[src/rtl/multicycle_control_pkg.sv]
// rtl/multicycle_control_pkg.sv - shared encodings for the multi-cycle MIPS controller
// Purpose: opcode constants, controller state encodings and datapath mux encodings.
// Ports: none (package mips_ctrl_pkg).
package mips_ctrl_pkg;

    localparam logic [5:0] OP_RTYPE = 6'b000000;
    localparam logic [5:0] OP_LW    = 6'b100011;
    localparam logic [5:0] OP_SW    = 6'b101011;
    localparam logic [5:0] OP_BEQ   = 6'b000100;
    localparam logic [5:0] OP_J     = 6'b000010;

    typedef enum logic [3:0] {
        S_FETCH  = 4'd0,
        S_DECODE = 4'd1,
        S_MEMADR = 4'd2,
        S_MEMRD  = 4'd3,
        S_MEMWB  = 4'd4,
        S_MEMWR  = 4'd5,
        S_EXEC   = 4'd6,
        S_ALUWB  = 4'd7,
        S_BRANCH = 4'd8,
        S_JUMP   = 4'd9
    } state_t;

    localparam logic [1:0] ALU_ADD   = 2'b00;
    localparam logic [1:0] ALU_SUB   = 2'b01;
    localparam logic [1:0] ALU_FUNCT = 2'b10;

    localparam logic [1:0] SRCB_B      = 2'b00;
    localparam logic [1:0] SRCB_FOUR   = 2'b01;
    localparam logic [1:0] SRCB_IMM    = 2'b10;
    localparam logic [1:0] SRCB_IMM_SH = 2'b11;

    localparam logic [1:0] PC_ALU    = 2'b00;
    localparam logic [1:0] PC_ALUOUT = 2'b01;
    localparam logic [1:0] PC_JUMP   = 2'b10;

endpackage

[src/rtl/multicycle_control_if.sv]
// rtl/multicycle_control_if.sv - controller <-> datapath signal bundle
// Purpose: groups opcode, memory handshake and all datapath controls.
// Modports: master = controller (drives controls), slave = datapath/memory side.
interface multicycle_control_if;
    logic [5:0] op;
    logic       mem_ready;
    logic       pc_write;
    logic       pc_write_cond;
    logic       iord;
    logic       mem_read;
    logic       mem_write;
    logic       ir_write;
    logic       mem_to_reg;
    logic       reg_dst;
    logic       reg_write;
    logic       alu_src_a;
    logic [1:0] alu_src_b;
    logic [1:0] alu_op;
    logic [1:0] pc_source;
    logic       instr_done;
    logic       illegal_op;
    logic       mem_timeout;
    logic [3:0] state;

    modport master (
        input  op, mem_ready,
        output pc_write, pc_write_cond, iord, mem_read, mem_write, ir_write,
               mem_to_reg, reg_dst, reg_write, alu_src_a, alu_src_b, alu_op,
               pc_source, instr_done, illegal_op, mem_timeout, state
    );

    modport slave (
        output op, mem_ready,
        input  pc_write, pc_write_cond, iord, mem_read, mem_write, ir_write,
               mem_to_reg, reg_dst, reg_write, alu_src_a, alu_src_b, alu_op,
               pc_source, instr_done, illegal_op, mem_timeout, state
    );
endinterface

[src/rtl/multicycle_control_mem_wait_timer.sv]
// rtl/multicycle_control_mem_wait_timer.sv - memory wait watchdog counter
// Purpose: counts consecutive not-ready cycles of a memory access and flags the limit.
// Ports: clk, reset (sync, active-high); active = in a memory state; ready = access
//        completes; restart = state is changing; expired = abort this cycle.
module mem_wait_timer #(
    parameter int unsigned WAIT_LIMIT = 0
) (
    input  logic clk,
    input  logic reset,
    input  logic active,
    input  logic ready,
    input  logic restart,
    output logic expired
);
    localparam logic [15:0] LIMIT   = 16'(WAIT_LIMIT);
    localparam bit          ENABLED = (WAIT_LIMIT != 0);

    logic [15:0] wait_cnt;

    // Ready on the limit cycle wins: expiry requires ready low.
    assign expired = ENABLED && active && !ready && (wait_cnt == LIMIT);

    always_ff @(posedge clk) begin
        if (reset || !active || ready || restart || expired) begin
            wait_cnt <= '0;
        end else begin
            wait_cnt <= wait_cnt + 16'd1;
        end
    end
endmodule

[src/rtl/multicycle_control.sv]
// rtl/multicycle_control.sv - multi-cycle MIPS controller FSM
// Purpose: sequences shared ALU, memory port and write enables for R-type/lw/sw/beq/j.
// Ports: clk, reset (sync, active-high); bus (master) carries op, mem_ready,
//        datapath controls, instr_done/illegal_op pulses, mem_timeout and debug state.
module multicycle_control
    import mips_ctrl_pkg::*;
#(
    parameter int unsigned WAIT_LIMIT = 0
) (
    input  logic                 clk,
    input  logic                 reset,
    multicycle_control_if.master bus
);
    state_t state_q, state_d;
    logic   mem_timeout_q;
    logic   in_mem_state;
    logic   expired;

    logic       pc_write, pc_write_cond, iord, mem_read, mem_write, ir_write;
    logic       mem_to_reg, reg_dst, reg_write, alu_src_a, instr_done, illegal_op;
    logic [1:0] alu_src_b, alu_op, pc_source;

    assign in_mem_state = (state_q == S_FETCH) || (state_q == S_MEMRD) || (state_q == S_MEMWR);

    mem_wait_timer #(.WAIT_LIMIT(WAIT_LIMIT)) u_wait_timer (
        .clk     (clk),
        .reset   (reset),
        .active  (in_mem_state),
        .ready   (bus.mem_ready),
        .restart (state_d != state_q),
        .expired (expired)
    );

    always_ff @(posedge clk) begin
        if (reset) begin
            state_q       <= S_FETCH;
            mem_timeout_q <= 1'b0;
        end else begin
            state_q <= state_d;
            if (expired) begin
                mem_timeout_q <= 1'b1;
            end
        end
    end

    always_comb begin
        state_d       = state_q;
        pc_write      = 1'b0;
        pc_write_cond = 1'b0;
        iord          = 1'b0;
        mem_read      = 1'b0;
        mem_write     = 1'b0;
        ir_write      = 1'b0;
        mem_to_reg    = 1'b0;
        reg_dst       = 1'b0;
        reg_write     = 1'b0;
        alu_src_a     = 1'b0;
        alu_src_b     = SRCB_B;
        alu_op        = ALU_ADD;
        pc_source     = PC_ALU;
        instr_done    = 1'b0;
        illegal_op    = 1'b0;

        case (state_q)
            S_FETCH: begin
                mem_read  = !expired;
                alu_src_b = SRCB_FOUR;
                ir_write  = bus.mem_ready;
                pc_write  = bus.mem_ready;
                if (bus.mem_ready) state_d = S_DECODE;
            end
            S_DECODE: begin
                alu_src_b = SRCB_IMM_SH;
                case (bus.op)
                    OP_LW, OP_SW: state_d = S_MEMADR;
                    OP_RTYPE:     state_d = S_EXEC;
                    OP_BEQ:       state_d = S_BRANCH;
                    OP_J:         state_d = S_JUMP;
                    default: begin
                        illegal_op = 1'b1;
                        state_d    = S_FETCH;
                    end
                endcase
            end
            S_MEMADR: begin
                alu_src_a = 1'b1;
                alu_src_b = SRCB_IMM;
                state_d   = (bus.op == OP_LW) ? S_MEMRD : S_MEMWR;
            end
            S_MEMRD: begin
                mem_read = !expired;
                iord     = 1'b1;
                if (bus.mem_ready) state_d = S_MEMWB;
            end
            S_MEMWB: begin
                reg_write  = 1'b1;
                mem_to_reg = 1'b1;
                instr_done = 1'b1;
                state_d    = S_FETCH;
            end
            S_MEMWR: begin
                mem_write  = !expired;
                iord       = 1'b1;
                instr_done = bus.mem_ready;
                if (bus.mem_ready) state_d = S_FETCH;
            end
            S_EXEC: begin
                alu_src_a = 1'b1;
                alu_op    = ALU_FUNCT;
                state_d   = S_ALUWB;
            end
            S_ALUWB: begin
                reg_write  = 1'b1;
                reg_dst    = 1'b1;
                instr_done = 1'b1;
                state_d    = S_FETCH;
            end
            S_BRANCH: begin
                alu_src_a     = 1'b1;
                alu_op        = ALU_SUB;
                pc_write_cond = 1'b1;
                pc_source     = PC_ALUOUT;
                instr_done    = 1'b1;
                state_d       = S_FETCH;
            end
            S_JUMP: begin
                pc_write   = 1'b1;
                pc_source  = PC_JUMP;
                instr_done = 1'b1;
                state_d    = S_FETCH;
            end
            default: state_d = S_FETCH;
        endcase

        // Watchdog abort overrides any held memory state.
        if (expired) state_d = S_FETCH;
    end

    // Reset forces every control low in the reset cycle; state stays visible.
    assign bus.pc_write      = pc_write      & ~reset;
    assign bus.pc_write_cond = pc_write_cond & ~reset;
    assign bus.iord          = iord          & ~reset;
    assign bus.mem_read      = mem_read      & ~reset;
    assign bus.mem_write     = mem_write     & ~reset;
    assign bus.ir_write      = ir_write      & ~reset;
    assign bus.mem_to_reg    = mem_to_reg    & ~reset;
    assign bus.reg_dst       = reg_dst       & ~reset;
    assign bus.reg_write     = reg_write     & ~reset;
    assign bus.alu_src_a     = alu_src_a     & ~reset;
    assign bus.alu_src_b     = alu_src_b     & {2{~reset}};
    assign bus.alu_op        = alu_op        & {2{~reset}};
    assign bus.pc_source     = pc_source     & {2{~reset}};
    assign bus.instr_done    = instr_done    & ~reset;
    assign bus.illegal_op    = illegal_op    & ~reset;
    assign bus.mem_timeout   = mem_timeout_q & ~reset;
    assign bus.state         = state_q;
endmodule

[src/flat_wrapper.sv]
// flat-port wrapper written by rule: the top's interface ports become plain ports
module multicycle_control_flat import mips_ctrl_pkg::*;
#(
    parameter int unsigned WAIT_LIMIT = 0
)
  (clk, reset, bus_op, bus_mem_ready, bus_pc_write, bus_pc_write_cond, bus_iord, bus_mem_read, bus_mem_write, bus_ir_write, bus_mem_to_reg, bus_reg_dst, bus_reg_write, bus_alu_src_a, bus_alu_src_b, bus_alu_op, bus_pc_source, bus_instr_done, bus_illegal_op, bus_mem_timeout, bus_state);
  multicycle_control_if bus_i ();
  input  logic clk;
  input  logic reset;
  input wire logic [$bits(bus_i.op)-1:0] bus_op;
  input wire logic [$bits(bus_i.mem_ready)-1:0] bus_mem_ready;
  output wire logic [$bits(bus_i.pc_write)-1:0] bus_pc_write;
  output wire logic [$bits(bus_i.pc_write_cond)-1:0] bus_pc_write_cond;
  output wire logic [$bits(bus_i.iord)-1:0] bus_iord;
  output wire logic [$bits(bus_i.mem_read)-1:0] bus_mem_read;
  output wire logic [$bits(bus_i.mem_write)-1:0] bus_mem_write;
  output wire logic [$bits(bus_i.ir_write)-1:0] bus_ir_write;
  output wire logic [$bits(bus_i.mem_to_reg)-1:0] bus_mem_to_reg;
  output wire logic [$bits(bus_i.reg_dst)-1:0] bus_reg_dst;
  output wire logic [$bits(bus_i.reg_write)-1:0] bus_reg_write;
  output wire logic [$bits(bus_i.alu_src_a)-1:0] bus_alu_src_a;
  output wire logic [$bits(bus_i.alu_src_b)-1:0] bus_alu_src_b;
  output wire logic [$bits(bus_i.alu_op)-1:0] bus_alu_op;
  output wire logic [$bits(bus_i.pc_source)-1:0] bus_pc_source;
  output wire logic [$bits(bus_i.instr_done)-1:0] bus_instr_done;
  output wire logic [$bits(bus_i.illegal_op)-1:0] bus_illegal_op;
  output wire logic [$bits(bus_i.mem_timeout)-1:0] bus_mem_timeout;
  output wire logic [$bits(bus_i.state)-1:0] bus_state;
  assign bus_i.op = bus_op;
  assign bus_i.mem_ready = bus_mem_ready;
  assign bus_pc_write = bus_i.pc_write;
  assign bus_pc_write_cond = bus_i.pc_write_cond;
  assign bus_iord = bus_i.iord;
  assign bus_mem_read = bus_i.mem_read;
  assign bus_mem_write = bus_i.mem_write;
  assign bus_ir_write = bus_i.ir_write;
  assign bus_mem_to_reg = bus_i.mem_to_reg;
  assign bus_reg_dst = bus_i.reg_dst;
  assign bus_reg_write = bus_i.reg_write;
  assign bus_alu_src_a = bus_i.alu_src_a;
  assign bus_alu_src_b = bus_i.alu_src_b;
  assign bus_alu_op = bus_i.alu_op;
  assign bus_pc_source = bus_i.pc_source;
  assign bus_instr_done = bus_i.instr_done;
  assign bus_illegal_op = bus_i.illegal_op;
  assign bus_mem_timeout = bus_i.mem_timeout;
  assign bus_state = bus_i.state;
  multicycle_control #(.WAIT_LIMIT(WAIT_LIMIT)) u_core (.clk(clk), .reset(reset), .bus(bus_i));
endmodule
[config.mk]
export PLATFORM = ihp-sg13g2
export DESIGN_NAME = multicycle_control_flat
export DESIGN_NICKNAME = d
export VERILOG_FILES = /design/src/rtl/multicycle_control_pkg.sv /design/src/rtl/multicycle_control_if.sv /design/src/rtl/multicycle_control_mem_wait_timer.sv /design/src/rtl/multicycle_control.sv /design/src/flat_wrapper.sv
export SDC_FILE = /design/constraint.sdc
export NUM_CORES = 1
export LEC_CHECK = 0
export ABC_AREA = 0
export ABC_CLOCK_PERIOD_IN_PS = 900
export BUFFER_PORTS_ARGS = -buffer_cell sg13g2_buf_2
export CAP_MARGIN = 5
export CORE_AREA = 18 18 81 84
export CTS_BUF_LIST = sg13g2_buf_4 sg13g2_buf_8
export DETAILED_ROUTE_END_ITERATION = 16
export DIE_AREA = 0 0 99 102
export PLACE_DENSITY = 0.49
export SYNTH_ARGS = -nofsm -noshare
export SYNTH_HDL_FRONTEND = slang
export SYNTH_SLANG_ARGS = --single-unit
[constraint.sdc]
create_clock -name clk -period 0.9 [get_ports clk]
set_input_delay 0.18 -clock clk [delete_from_list [all_inputs] [get_ports clk]]
set_output_delay 0.18 -clock clk [all_outputs]
set_load 0.05 [all_outputs]
Word level (Yosys, flattened, before mapping)
Cells that the tools add are included.

Add/sub/neg operators: 0. $mul: 0. Divide/modulo/power cells: 0. Magnitude comparators: 0. Eq/ne operators: 16. Shift operators: 0. Muxes and demuxes: 22. Bitwise operators: 16. Reductions and logical operators: 10.

Operator list (number): $pmux 4 s6 (1); $eq 4x3->1 const B (4); $pmux 4 s4 (1); $and 1x1->1 (12); $eq 6x6->1 const B (2); $mux 4 (3); $mux 1 (11); $eq 4x2->1 const B (2); $eq 4x4->1 const B (2); $pmux 2 s2 (2); $reduce_or 2->1 (4); $and 2x2->2 (3); $eq 6x2->1 const B (1); $eq 6x3->1 const B (1); $logic_not 6->1 (1); $ne 2x2->1 const B (3); $pmux 2 s3 (1); $reduce_or 5->1 (1); $eq 4x1->1 const B (1); $logic_not 4->1 (1); $pmux 1 s2 (2); $reduce_or 4->1 (1); $mux 3 (1); $reduce_and 3->1 (1); other kinds (2) (2).

Bits in registers: 4. Latch bits: 0. Memory bits (writable): 0. Memory bits (read-only): 0. Input port bits: 9. Output and inout bits: 23. Logic and storage cells: 65. Memories kept: 0.

Longest topological paths before layout
Gate-level depths: netlist of the first run.

Word-level depth: 5. Gate-level depth with buffers: 6. Mapped depth without buffers: 4.

Cells and area by module
A second synthesis of the first run with hierarchy kept.

Cell total of the unflattened synthesis: 91. Area total of the unflattened synthesis: 1108.6 sq um.

By module, submodules not included: multicycle_control (instances 1, cells each 89, area an instance 1094.0 sq um, sequential area each 244.9 sq um); mem_wait_timer (instances 1, cells each 2, area an instance 14.5 sq um, sequential area each 0.0 sq um).

Least setup slack after synthesis of the first run
Ideal clock, no wire load.

Path type: reg-to-output. Start point: register u_core.state_q[1], in the netlist u_core.bus.state[1]. End point: output port bus_pc_write. Arrival time: 1.337 ns. Required time: 0.720 ns. Path slack: -0.617 ns. Stages on the path, launching flop included: 6. Path buffers: 1. Cells stage by stage: dfrbpq_1 buf_2 nor2_1 and2_1 and2_1 or2_1.

Longest elaborated chain between the ends: 3. Elaborated cells on any way between the ends: 4. Classes of those cells: eq/ne: 1; mux: 1; bitwise: 1; reduce/logical: 1.

Ends and longest elaborated chain: start, declared (line multicycle_control.sv:14) `state_t state_q, state_d;`; start signal, assigned (line multicycle_control.sv:39) `state_q <= state_d;`; $eq 4x4->1 or $logic_not 4->1 (tied branches) (line multicycle_control.sv:64) `case (state_q)`; $pmux 1 s2 (*) (line multicycle_control.sv:64); $and 1x1->1 (*) (line multicycle_control.sv:140) `assign bus.pc_write = pc_write & ~reset;`; end, declared (line flat_wrapper.sv:12) `output wire logic [$bits(bus_i.pc_write)-1:0] bus_pc_write;`.

Every way passes the cells marked *; elsewhere a longest branch is shown, timed or not.

Final worst setup path of the first run
Start point: register u_core.state_q[0], in the netlist u_core.bus.state[0]. End point: output port bus_alu_src_b[1].

Longest elaborated chain between the ends: 3. Elaborated cells on any way between the ends: 5. Classes of those cells: eq/ne: 2; mux: 1; bitwise: 1; reduce/logical: 1.

Ends and longest elaborated chain: $eq 4x2->1 (tied with other cells) (line multicycle_control.sv:64); $pmux 2 s3 (*) (line multicycle_control.sv:64); $and 2x2->2 (*) (line multicycle_control.sv:150) `assign bus.alu_src_b = alu_src_b & {2{~reset}};`; end, declared (line flat_wrapper.sv:22) `output wire logic [$bits(bus_i.alu_src_b)-1:0] bus_alu_src_b;`.

Marked as above.

==> impl_metrics.yaml, run 1 <==
floorplan:
  die_w_um: 99
  ioPinCount: 32
  tap_cells: 0
  num_rows: 17
  placeableCoreArea_mm2: 0.00401
  dieHeight_um: 102
  die_area_mm2: 0.0101
  initial_core_util_pct: 23.1
clocking:
  ctsHtreeMaxLevel: 1
  root_buffer: "buf_4"
  cts_tree: "done"
  clkSinkCount: 4
  hold_buffers: 0
  cts_buffers: 3
  clkLatencyLatePin_ns: 0.15
  cts_buffer_depth: 2
  clkTransAtPathRegs_ns: 0.03
critical_path:
  r2r_cells: 5
  critPathMaxFanout: 8
  r2r_slack_ns: -0.10
  arrival_ns: 0.92
  worstPathRequired_ns: 0.72
  critPathKind: "flop to output pin"
  r2r-end: "u_core.bus.state[1]$_SDFFE_PP0P_"
  r2r-start: "u_core.bus.state[1]$_SDFFE_PP0P_"
  end_kind: "output pin"
  worst_setup_path_start_kind: "flop"
sta:
  finalCriticalPeriod_ns: 1.10
  slew-limit-headroom_pct: 93.7
  drv_fanout: 0
  maxClockFrequency_mhz: 907
  period_share_pct: 123
  rsz0062_at_grt: "true"
  drv_slew: 0
  clock_skew_ns: 0.00138
  worst_slack_ns: -0.203
  hold_viol: 0
  setup-violations-final: 20
  fin_hold_ws_ns: 0.259
  worst_pin_slew_ns: 0.158
global_routing:
  grt_first_pass_wirelength_mm: 5.16
  grt_overflow: 0
  antenna_found_initial: 0
  grt_pass1_vias: 809
  grt_max_degree: 9
  gr-usage-all-layers_pct: 4.63
worst_hold_path:
  holdCritPathClass: "primary input to flop"
  whs_path_depth: 3
  holdCritStartpoint: "bus_op[4]"
  hold_end: "u_core.bus.state[3]$_SDFFE_PP0P_"
synthesis:
  synthCells: 82
  synth_common_cells: "nor2_1 (11), nand2_1 (7), nor3_1 (6), a21oi_1 (5), o21ai_1 (5)"
  synth_cell_type_count: 26
  ys_seq_area_share_pct: 21.1
  synth_top_area_share_pct: 21.1
  syn_area_per_cell_um2: 11.3
  synth_area_um2: 927
  ys_warn_count: 1
  yosys.area.top_type: "dfrbpq_1"
  synth_area_leaders: "dfrbpq_1 (21%), nor2_1 (8.6%), a221oi_1 (6.3%), nor3_1 (5.9%), nand2_1 (5.5%)"
  synth.most_common_cell: "nor2_1"
  ys_ff_latch: 4
  yosys_most_used_dff: "dfrbpq_1"
detailed_routing:
  route.detailed.drc: 0
  first_pass_iters: 4
  route.metal3.wl_mm: 1.24
  ant_nets: 0
  wl_metal4_um: 58
  routed_wl_mm: 3.37
  dr.max_layer_used: "Metal4"
  via_per_inst: 5.03
  wl_per_cell_um: 21.5
  drtIter0Drc: 63
  via_count: 790
  wl_metal2_mm: 2.07
finish:
  largest_reg_flops: 4
  area_growth_syn_to_layout_pct: 121
  final_cell_area_mm2: 0.00205
  drive_gt1_share_pct: 49.7
  antenna_cells: 0
  fin_cells: 157
  nNetsFinal: 168
flow_run:
  drv_cap: 0
pwr:
  power.total_mw: 2.09
  vdd_drop_max_uv: 7420
  p_leak_nw: 144
  p_per_area_mw_per_mm2: 1020
placed_design:
  portBuffers: 30
  dp_hpwl_mm: 2.51
  post-place-ws_ns: -0.114
  dpl_cell_area_mm2: 0.00152
  place_inst: 143
  gp_congestion: 0.490
run_status:
  failed_checks: "setup timing"
  status: "complete, but fails checks"
[worst max-delay path: stages (launching register included)]
cell and delay, ns:
dfrbpq_2 0.24, xor2_1 0.16, buf_2 0.13, inv_2 0.03
nor3_2 0.10, buf_8 0.12
[metrics by stage]
step	util (%)	setup TNS (ns)
final	51.2	-2.28
after global routing	51.2	-3.46
after CTS	48.0	-2.42
after detailed placement	37.9	-0.674
after global placement	37.9	-0.581
after floorplan	-	-2.10
[worst max path at each step]
stage	start	slack, ns	endpoint
floorplan	u_core.bus.state[1]$_SDFFE_PP0P_	-0.31	bus_pc_write
global placement	bus_op[5]	-0.11	u_core.bus.state[2]$_SDFFE_PP0P_
detailed placement	bus_op[3]	-0.11	bus_illegal_op
CTS	u_core.bus.state[0]$_SDFFE_PP0P_	-0.19	bus_alu_src_b[1]
global route	u_core.bus.state[0]$_SDFFE_PP0P_	-0.26	bus_alu_src_b[1]
finish	u_core.bus.state[0]$_SDFFE_PP0P_	-0.20	bus_alu_src_b[1]
[final cells by class]
class,instances,area (um2)
Tie cell,5,36.3
Inverter,4,23.6
Sequential cell,4,203
Multi-Input combinational cell,65,755
Clock buffer,3,43.5
Timing Repair Buffer,76,991
Fill cell,248,1960
[cells by family (layout without fill, tap and decap cells)]
kind of cell           Yosys count  after routing  synth area share (%)
XOR/XNOR                         2              2                  3.13
flip-flops                       4              4                  21.1
AND/OR/NAND/NOR                 46             46                  43.4
buffers and inverters           11             83                  9.98
AO/OA/AOI/OAI                   16             16                  18.8
multiplexers                     1              1                  1.96
other                            2              5                  1.57
[per-layer routing]
metal	vias up	global-route usage, %
Metal4	0	0
Metal1	430	-
Metal2	348	13.1
Metal3	12	6.13
Metal5	-	0
[power breakdown]
group | internal [mW] | total (mW) | switching [mW]
combinational | 0.769 | 1.53 | 0.765
sequential | 0.319 | 0.385 | 0.0658
clock | 0.121 | 0.169 | 0.0478
total | 1.21 | 2.09 | 0.879
[cells in the final DEF, fill, tap and decap left out, drive strengths merged]
cell    count
nand2       7
nand3b      2
a21o        2
inv         4
nor3        6
nand2b      3
nor2       11
mux2        1
nand3       2
tiehi       4
nor2b       2
xnor2       1
buf        79
o21ai       5
tielo       1
a21oi       5
xor2        1
dfrbpq      4
or3         1
a221oi      4
and2        4
or2         4
nor4        2
nand4       2
[what timing repair did]
item	in CTS	in global routing
endpoints found under the setup margin	20	22
cloned	0	0
pin swaps	11	9
setup buffers	9	4
gates resized for setup	45	13
hold endpoints to repair	0	0
Note: power is estimated with default switching activity, not from simulation.
==> inputs of run 2 (changes only) <==
- ABC_AREA: 0 -> 1
- PLACE_DENSITY: 0.49 -> 0.5
==> run 2 against run 1 <==
Net effect: the flow still finishes with violations (setup timing); synthesized area up 5.7%; synthesized cell count grew 20%; combinational power is 50% lower; critical path type unchanged; highest routed layer unchanged.
==> impl_metrics.yaml, run 2 <==
run_status:
  status: "complete, but fails checks"
  failed_checks: "setup timing"
pwr:
  swShare_pct: 39.1
  power.total_mw: 1.23
  power_frac_comb_pct: 62.1
  p_seq_share_pct: 24.5
  cellInternalPower_uw: 746
  pwr-share-clk_pct: 13.4
  switchingPower_uw: 479
  p_per_area_mw_per_mm2: 557
  p_leak_nw: 135
  vdd_drop_max_uv: 3810
synthesis:
  ys_warn_count: 1
  synth_area_um2: 980
  synthCells: 98
  yosys_most_used_dff: "dfrbpq_1"
  synth_area_leaders: "dfrbpq_1 (20%), nand2_1 (12%), nor2_1 (11%), nor2_2 (8.9%), nand3_1 (6.5%)"
  ys_seq_area_share_pct: 20.0
  synth_cell_type_count: 22
  synth_common_cells: "nand2_1 (16), nor2_1 (15), inv_1 (10), nor2_2 (8), nand3_1 (7)"
  synth.most_common_cell: "nand2_1"
  syn_area_per_cell_um2: 10.0
  ys_ff_latch: 4
  synth_top_area_share_pct: 20.0
  yosys.area.top_type: "dfrbpq_1"
sta:
  finalCriticalPeriod_ns: 1.09
  worst_pin_slew_ns: 0.171
  clock_skew_ns: 0.000211
  rsz0062_at_grt: "true"
  setup-violations-final: 22
  period_share_pct: 121
  worst_slack_ns: -0.191
  slew-limit-headroom_pct: 93.2
  hold_viol: 0
  drv_slew: 0
  maxClockFrequency_mhz: 916
  drv_fanout: 0
critical_path:
  slowest_delay_ns: 0.23
  crit_family: "buffers and inverters"
  worst_setup_path_start_kind: "flop"
  r2r-start: "u_core.bus.state[0]$_SDFFE_PP0P_"
  critPathKind: "flop to output pin"
  worstPathRequired_ns: 0.72
  end_kind: "output pin"
  r2r_slack_ns: -0.08
  arrival_ns: 0.91
  critPathMaxFanout: 6
  worst_path_max_delay_cell: "dfrbpq_2"
  r2r-end: "u_core.bus.state[0]$_SDFFE_PP0P_"
  path_buf_inv: 5
  crit_chain: "inv_4 -> nor2_2 -> inv_2 -> nor2_2 -> buf_1 -> inv_2 -> a21oi_2 -> buf_8"
  r2r_cells: 8
finish:
  layout_commonest_cell: "buf_1"
  area_growth_syn_to_layout_pct: 125
  largest_reg_flops: 4
  fillers: 251
  fin_util_pct: 54.9
  final_cell_mix: "buf_1 (46), buf_2 (19), nor2_2 (17), buf_8 (17), nand2_1 (13)"
  antenna_cells: 0
  drive_gt1_share_pct: 49.7
  nNetsFinal: 198
worst_hold_path:
  whs_path_depth: 6
  hold_end: "u_core.bus.state[3]$_SDFFE_PP0P_"
  holdCritPathClass: "primary input to flop"
  holdCritStartpoint: "reset"
detailed_routing:
  via_per_inst: 4.59
  drtIter0Drc: 75
  via_count: 858
  first_pass_iters: 4
  routed_wl_mm: 3.23
  wl_per_cell_um: 17.3
  ant_nets: 0
  route.detailed.drc: 0
global_routing:
  grt_first_pass_wirelength_mm: 5.00
  grt_pass1_vias: 820
  gr-usage-all-layers_pct: 4.36
  grt_overflow: 0
  grt_max_degree: 7
  antenna_found_initial: 0
placed_design:
  portBuffers: 30
  gp_congestion: 0.451
  dp_hpwl_mm: 2.58
clocking:
  root_buffer: "buf_4"
  ctsHtreeMaxLevel: 1
  cts_buffers: 3
  clkSinkCount: 4
  cts_buffer_depth: 2
  clkLatencyLatePin_ns: 0.15
  clkTransAtPathRegs_ns: 0.03
  hold_buffers: 0
  cts_tree: "done"
floorplan:
  tap_cells: 0
  dieHeight_um: 102
  placeableCoreArea_mm2: 0.00401
  die_area_mm2: 0.0101
  ioPinCount: 32
  initial_core_util_pct: 24.4
  die_w_um: 99
  num_rows: 17
flow_run:
  drv_cap: 0
-- run 2: cell count changes in the layout (fill, tap and decap cells not counted), moves of 4 or more --
cell / change
nand2_1: +11
inv_1: +7
nand3_1: +5
inv_2: +4
nor2_2: +10
a221oi_1: -4
buf_1: +13
buf_8: -5
-- run 2: per-stage QoR --
step,hold slack [ns],TNS (ns),std cells,setup WS [ns],instance area (um2)
after detailed placement,0.494,-1.08,170,-0.123,1650
after global routing,0.448,-4.50,187,-0.255,2200
final,0.424,-2.97,187,-0.191,2200
after CTS,0.414,-2.79,183,-0.189,2070
after global placement,0.493,-0.911,170,-0.0762,1650
after floorplan,0.320,-2.32,101,-0.314,1090
-- run 2: per-layer routing --
metal	GRT usage [%]	wire, um
Metal5	0	0
Metal3	5.87	1210
Metal4	0	37
Metal2	12.2	1980
-- run 2: logic make-up (layout without fill, tap and decap cells) --
family	after synthesis	count (layout)	share of synthesized area (%)
and+or+nand+nor	64	64	57.4
buffers and inverters	20	106	13.3
AOI/OAI and AO/OA	8	8	7.78
DFF	4	4	20.0
other	2	5	1.48
-- run 2: timing repair --
action,4_1_cts,5_1_grt
setup buffers,11,4
gates resized for setup,45,10
pin swaps,13,9
cloned,0,0
setup endpoints to repair,22,22
-- run 2: layout make-up --
type,count,area [um2],share of cell area (%)
timing repair buffer,86,1060,48.1
multi-input combinational,72,748,34.0
sequential,4,203,9.23
inverter,17,112,5.11
clock buffer,3,43.5,1.98
tie,5,36.3,1.65
-- run 2: power groups by stage --
stage                     Sequential, mW  Combinational [mW]  Clock, mW
after floorplan                    0.342               0.318          0
after global placement             0.304               0.561          0
after detailed placement           0.305               0.562          0
after CTS                          0.300               0.705      0.168
after global routing               0.302               0.812      0.180
final                              0.301               0.761      0.164
-- run 2: how the worst max path moves through the flow --
| stage | startpoint | end | slack (ns) | cells past startpoint |
|---|---|---|---|---|
| 2_1_floorplan | u_core.bus.state[1]$_SDFFE_PP0P_ | bus_alu_src_a | -0.31 | 4 |
| 3_3_place_gp | bus_op[1] | bus_illegal_op | -0.08 | 8 |
| 4_1_cts | u_core.bus.state[3]$_SDFFE_PP0P_ | bus_pc_write | -0.19 | 5 |
| 3_5_place_dp | bus_op[1] | bus_illegal_op | -0.12 | 8 |
| 6_report | u_core.bus.state[0]$_SDFFE_PP0P_ | bus_alu_src_b[1] | -0.19 | 8 |
| 5_1_grt | u_core.bus.state[0]$_SDFFE_PP0P_ | bus_alu_src_b[1] | -0.26 | 8 |
-- run 2: worst reg2reg max path: cells and delay by family (launching register included) --
kind / cells / stage delay, ns
and+or+nand+nor: 5 / 0.43
AOI/OAI and AO/OA: 1 / 0.07
buffers and inverters: 2 / 0.15
DFF: 1 / 0.22
==> inputs of run 3 (changes only) <==
- CELL_PAD_IN_SITES_DETAIL_PLACEMENT: default -> 0
- CELL_PAD_IN_SITES_GLOBAL_PLACEMENT: default -> 2
- CORE_AREA: 18 18 81 84 -> default
- CORE_UTILIZATION: default -> 22
- DIE_AREA: 0 0 99 102 -> default
- PLACE_DENSITY: 0.5 -> 0.78
==> run 3 against run 2 <==
Net effect: first-iteration DRC count shrank 19%; critical endpoint is now bus_pc_write; critical path type unchanged; critical path depth is 2 lower; clock skew about the same; non-clock buffer count increased by 8; combinational power up 0.5%; the run still ends with setup timing unresolved; clock power about the same; largest power group unchanged; largest cell class unchanged; utilization fell by 2.6 points; final area rose by 1.1%; die area up 2.5%; power increased by 0.28%.
==> impl_metrics.yaml, run 3 (synthesis gave the netlist of run 2 again) <==
finish:
  area_growth_syn_to_layout_pct: 127
  largest_reg_flops: 4
  final_cell_mix: "buf_1 (47), buf_2 (28), nor2_2 (18), buf_8 (18), nand2_2 (11)"
  antenna_cells: 0
  layout_commonest_cell: "buf_1"
  drive_gt1_share_pct: 54.4
  nNetsFinal: 206
  fillers: 281
placed_design:
  gp_congestion: 0.519
  post-place-ws_ns: -0.112
  portBuffers: 30
  dp_hpwl_mm: 2.60
floorplan:
  num_rows: 17
  die_w_um: 102
  initial_core_util_pct: 23.0
  tap_cells: 0
  placeableCoreArea_mm2: 0.00426
  dieHeight_um: 102
  ioPinCount: 32
  die_area_mm2: 0.0104
critical_path:
  worstPathRequired_ns: 0.72
  worst_setup_path_start_kind: "flop"
  critPathKind: "flop to output pin"
  arrival_ns: 0.92
  r2r-end: "u_core.bus.state[2]$_SDFFE_PP0P_"
  r2r_cells: 11
  r2r-start: "u_core.bus.state[2]$_SDFFE_PP0P_"
  critPathMaxFanout: 6
  end_kind: "output pin"
  r2r_slack_ns: -0.15
sta:
  period_share_pct: 122
  drv_fanout: 0
  drv_slew: 0
  maxClockFrequency_mhz: 907
  hold_viol: 0
  finalCriticalPeriod_ns: 1.10
  worst_slack_ns: -0.202
  worst_pin_slew_ns: 0.178
  clock_skew_ns: 0.000466
  setup_tns_ns: -3.56
  setup-violations-final: 22
  rsz0062_at_grt: "true"
  slew-limit-headroom_pct: 92.9
worst_hold_path:
  holdCritStartpoint: "bus_mem_ready"
  holdCritPathClass: "primary input to flop"
  whs_path_depth: 5
  hold_end: "u_core.bus.state[3]$_SDFFE_PP0P_"
detailed_routing:
  ant_nets: 0
  drtIter0Drc: 61
  routed_wl_mm: 3.30
  via_count: 868
  wl_per_cell_um: 16.9
  via_per_inst: 4.45
  first_pass_iters: 4
  route.detailed.drc: 0
global_routing:
  gr-usage-all-layers_pct: 4.34
  grt_overflow: 0
  antenna_found_initial: 0
  grt_pass1_vias: 886
  grt_first_pass_wirelength_mm: 5.19
  grt_max_degree: 7
clocking:
  ctsHtreeMaxLevel: 1
  clkTransAtPathRegs_ns: 0.03
  cts_buffer_depth: 2
  cts_buffers: 3
  hold_buffers: 0
  clkSinkCount: 4
  cts_tree: "done"
  root_buffer: "buf_4"
  clkLatencyLatePin_ns: 0.15
pwr:
  p_per_area_mw_per_mm2: 552
  vdd_drop_max_uv: 4620
  pwr-share-clk_pct: 13.4
  power_frac_comb_pct: 62.2
  swShare_pct: 39.2
  p_leak_nw: 145
  p_seq_share_pct: 24.4
  switchingPower_uw: 482
  cellInternalPower_uw: 746
flow_run:
  drv_cap: 0
run_status:
  status: "complete, but fails checks"
  failed_checks: "setup timing"
run 3: cell count changes in the layout (fill, tap and decap cells not counted), sizes merged:
cell,previous run,this run
buf,89,97
run 3: worst max-delay path by stage:
stage | slack (ns) | cells after the start | to | start
2_1_floorplan | -0.31 | 4 | bus_alu_src_a | u_core.bus.state[1]$_SDFFE_PP0P_
3_3_place_gp | -0.1 | 8 | bus_illegal_op | bus_op[1]
3_5_place_dp | -0.11 | 7 | bus_pc_write | reset
4_1_cts | -0.19 | 7 | bus_iord | u_core.bus.state[2]$_SDFFE_PP0P_
5_1_grt | -0.26 | 6 | bus_pc_write | u_core.bus.state[0]$_SDFFE_PP0P_
6_report | -0.20 | 6 | bus_pc_write | u_core.bus.state[0]$_SDFFE_PP0P_
run 3: through the flow:
stage	power (mW)	hold WS (ns)	utilization, %	cell area [um2]	std cells
floorplan	0.660	0.320	-	1090	101
global placement	0.877	0.507	39.4	1680	176
detailed placement	0.879	0.509	39.4	1680	176
CTS	1.16	0.416	48.1	2050	189
global route	1.31	0.447	52.3	2220	195
finish	1.23	0.418	52.3	2220	195
run 3: metal layers:
metal | vias up | track usage (%) | routed length, um
Metal4 | 0 | 0 | 12
Metal2 | 367 | 12.0 | 1960
Metal5 | - | 0 | 0
Metal1 | 497 | - | -
Metal3 | 4 | 6.19 | 1330
run 3: cell type report:
cell class                 instances  area, um2  area share, %
clock buffer                       3       43.5           1.96
tie                                5       36.3           1.63
multi-input combinational         72        760           34.2
inverter                          17        116           5.22
sequential                         4        203           9.14
timing repair buffer              94       1070           47.9
run 3: repair_timing:
action,4_1_cts,5_1_grt
resized for setup,43,23
pin swaps,11,9
setup buffers,14,6
endpoints found under the hold margin,0,0
setup endpoints to repair,22,23
run 3: worst max-delay path, stage by stage, from the launching register on:
cell      delay [ns]
dfrbpq_2        0.21
buf_1           0.08
nor2_2          0.07
nand2_2         0.08
nor3_2          0.12
or2_2           0.12
buf_8           0.08
run 3: power by group through the flow:
stage	clock, mW	combinational [mW]	sequential, mW
finish	0.164	0.765	0.300
global route	0.180	0.826	0.302
CTS	0.168	0.695	0.299
detailed placement	0	0.575	0.304
global placement	0	0.574	0.303
floorplan	0	0.318	0.342
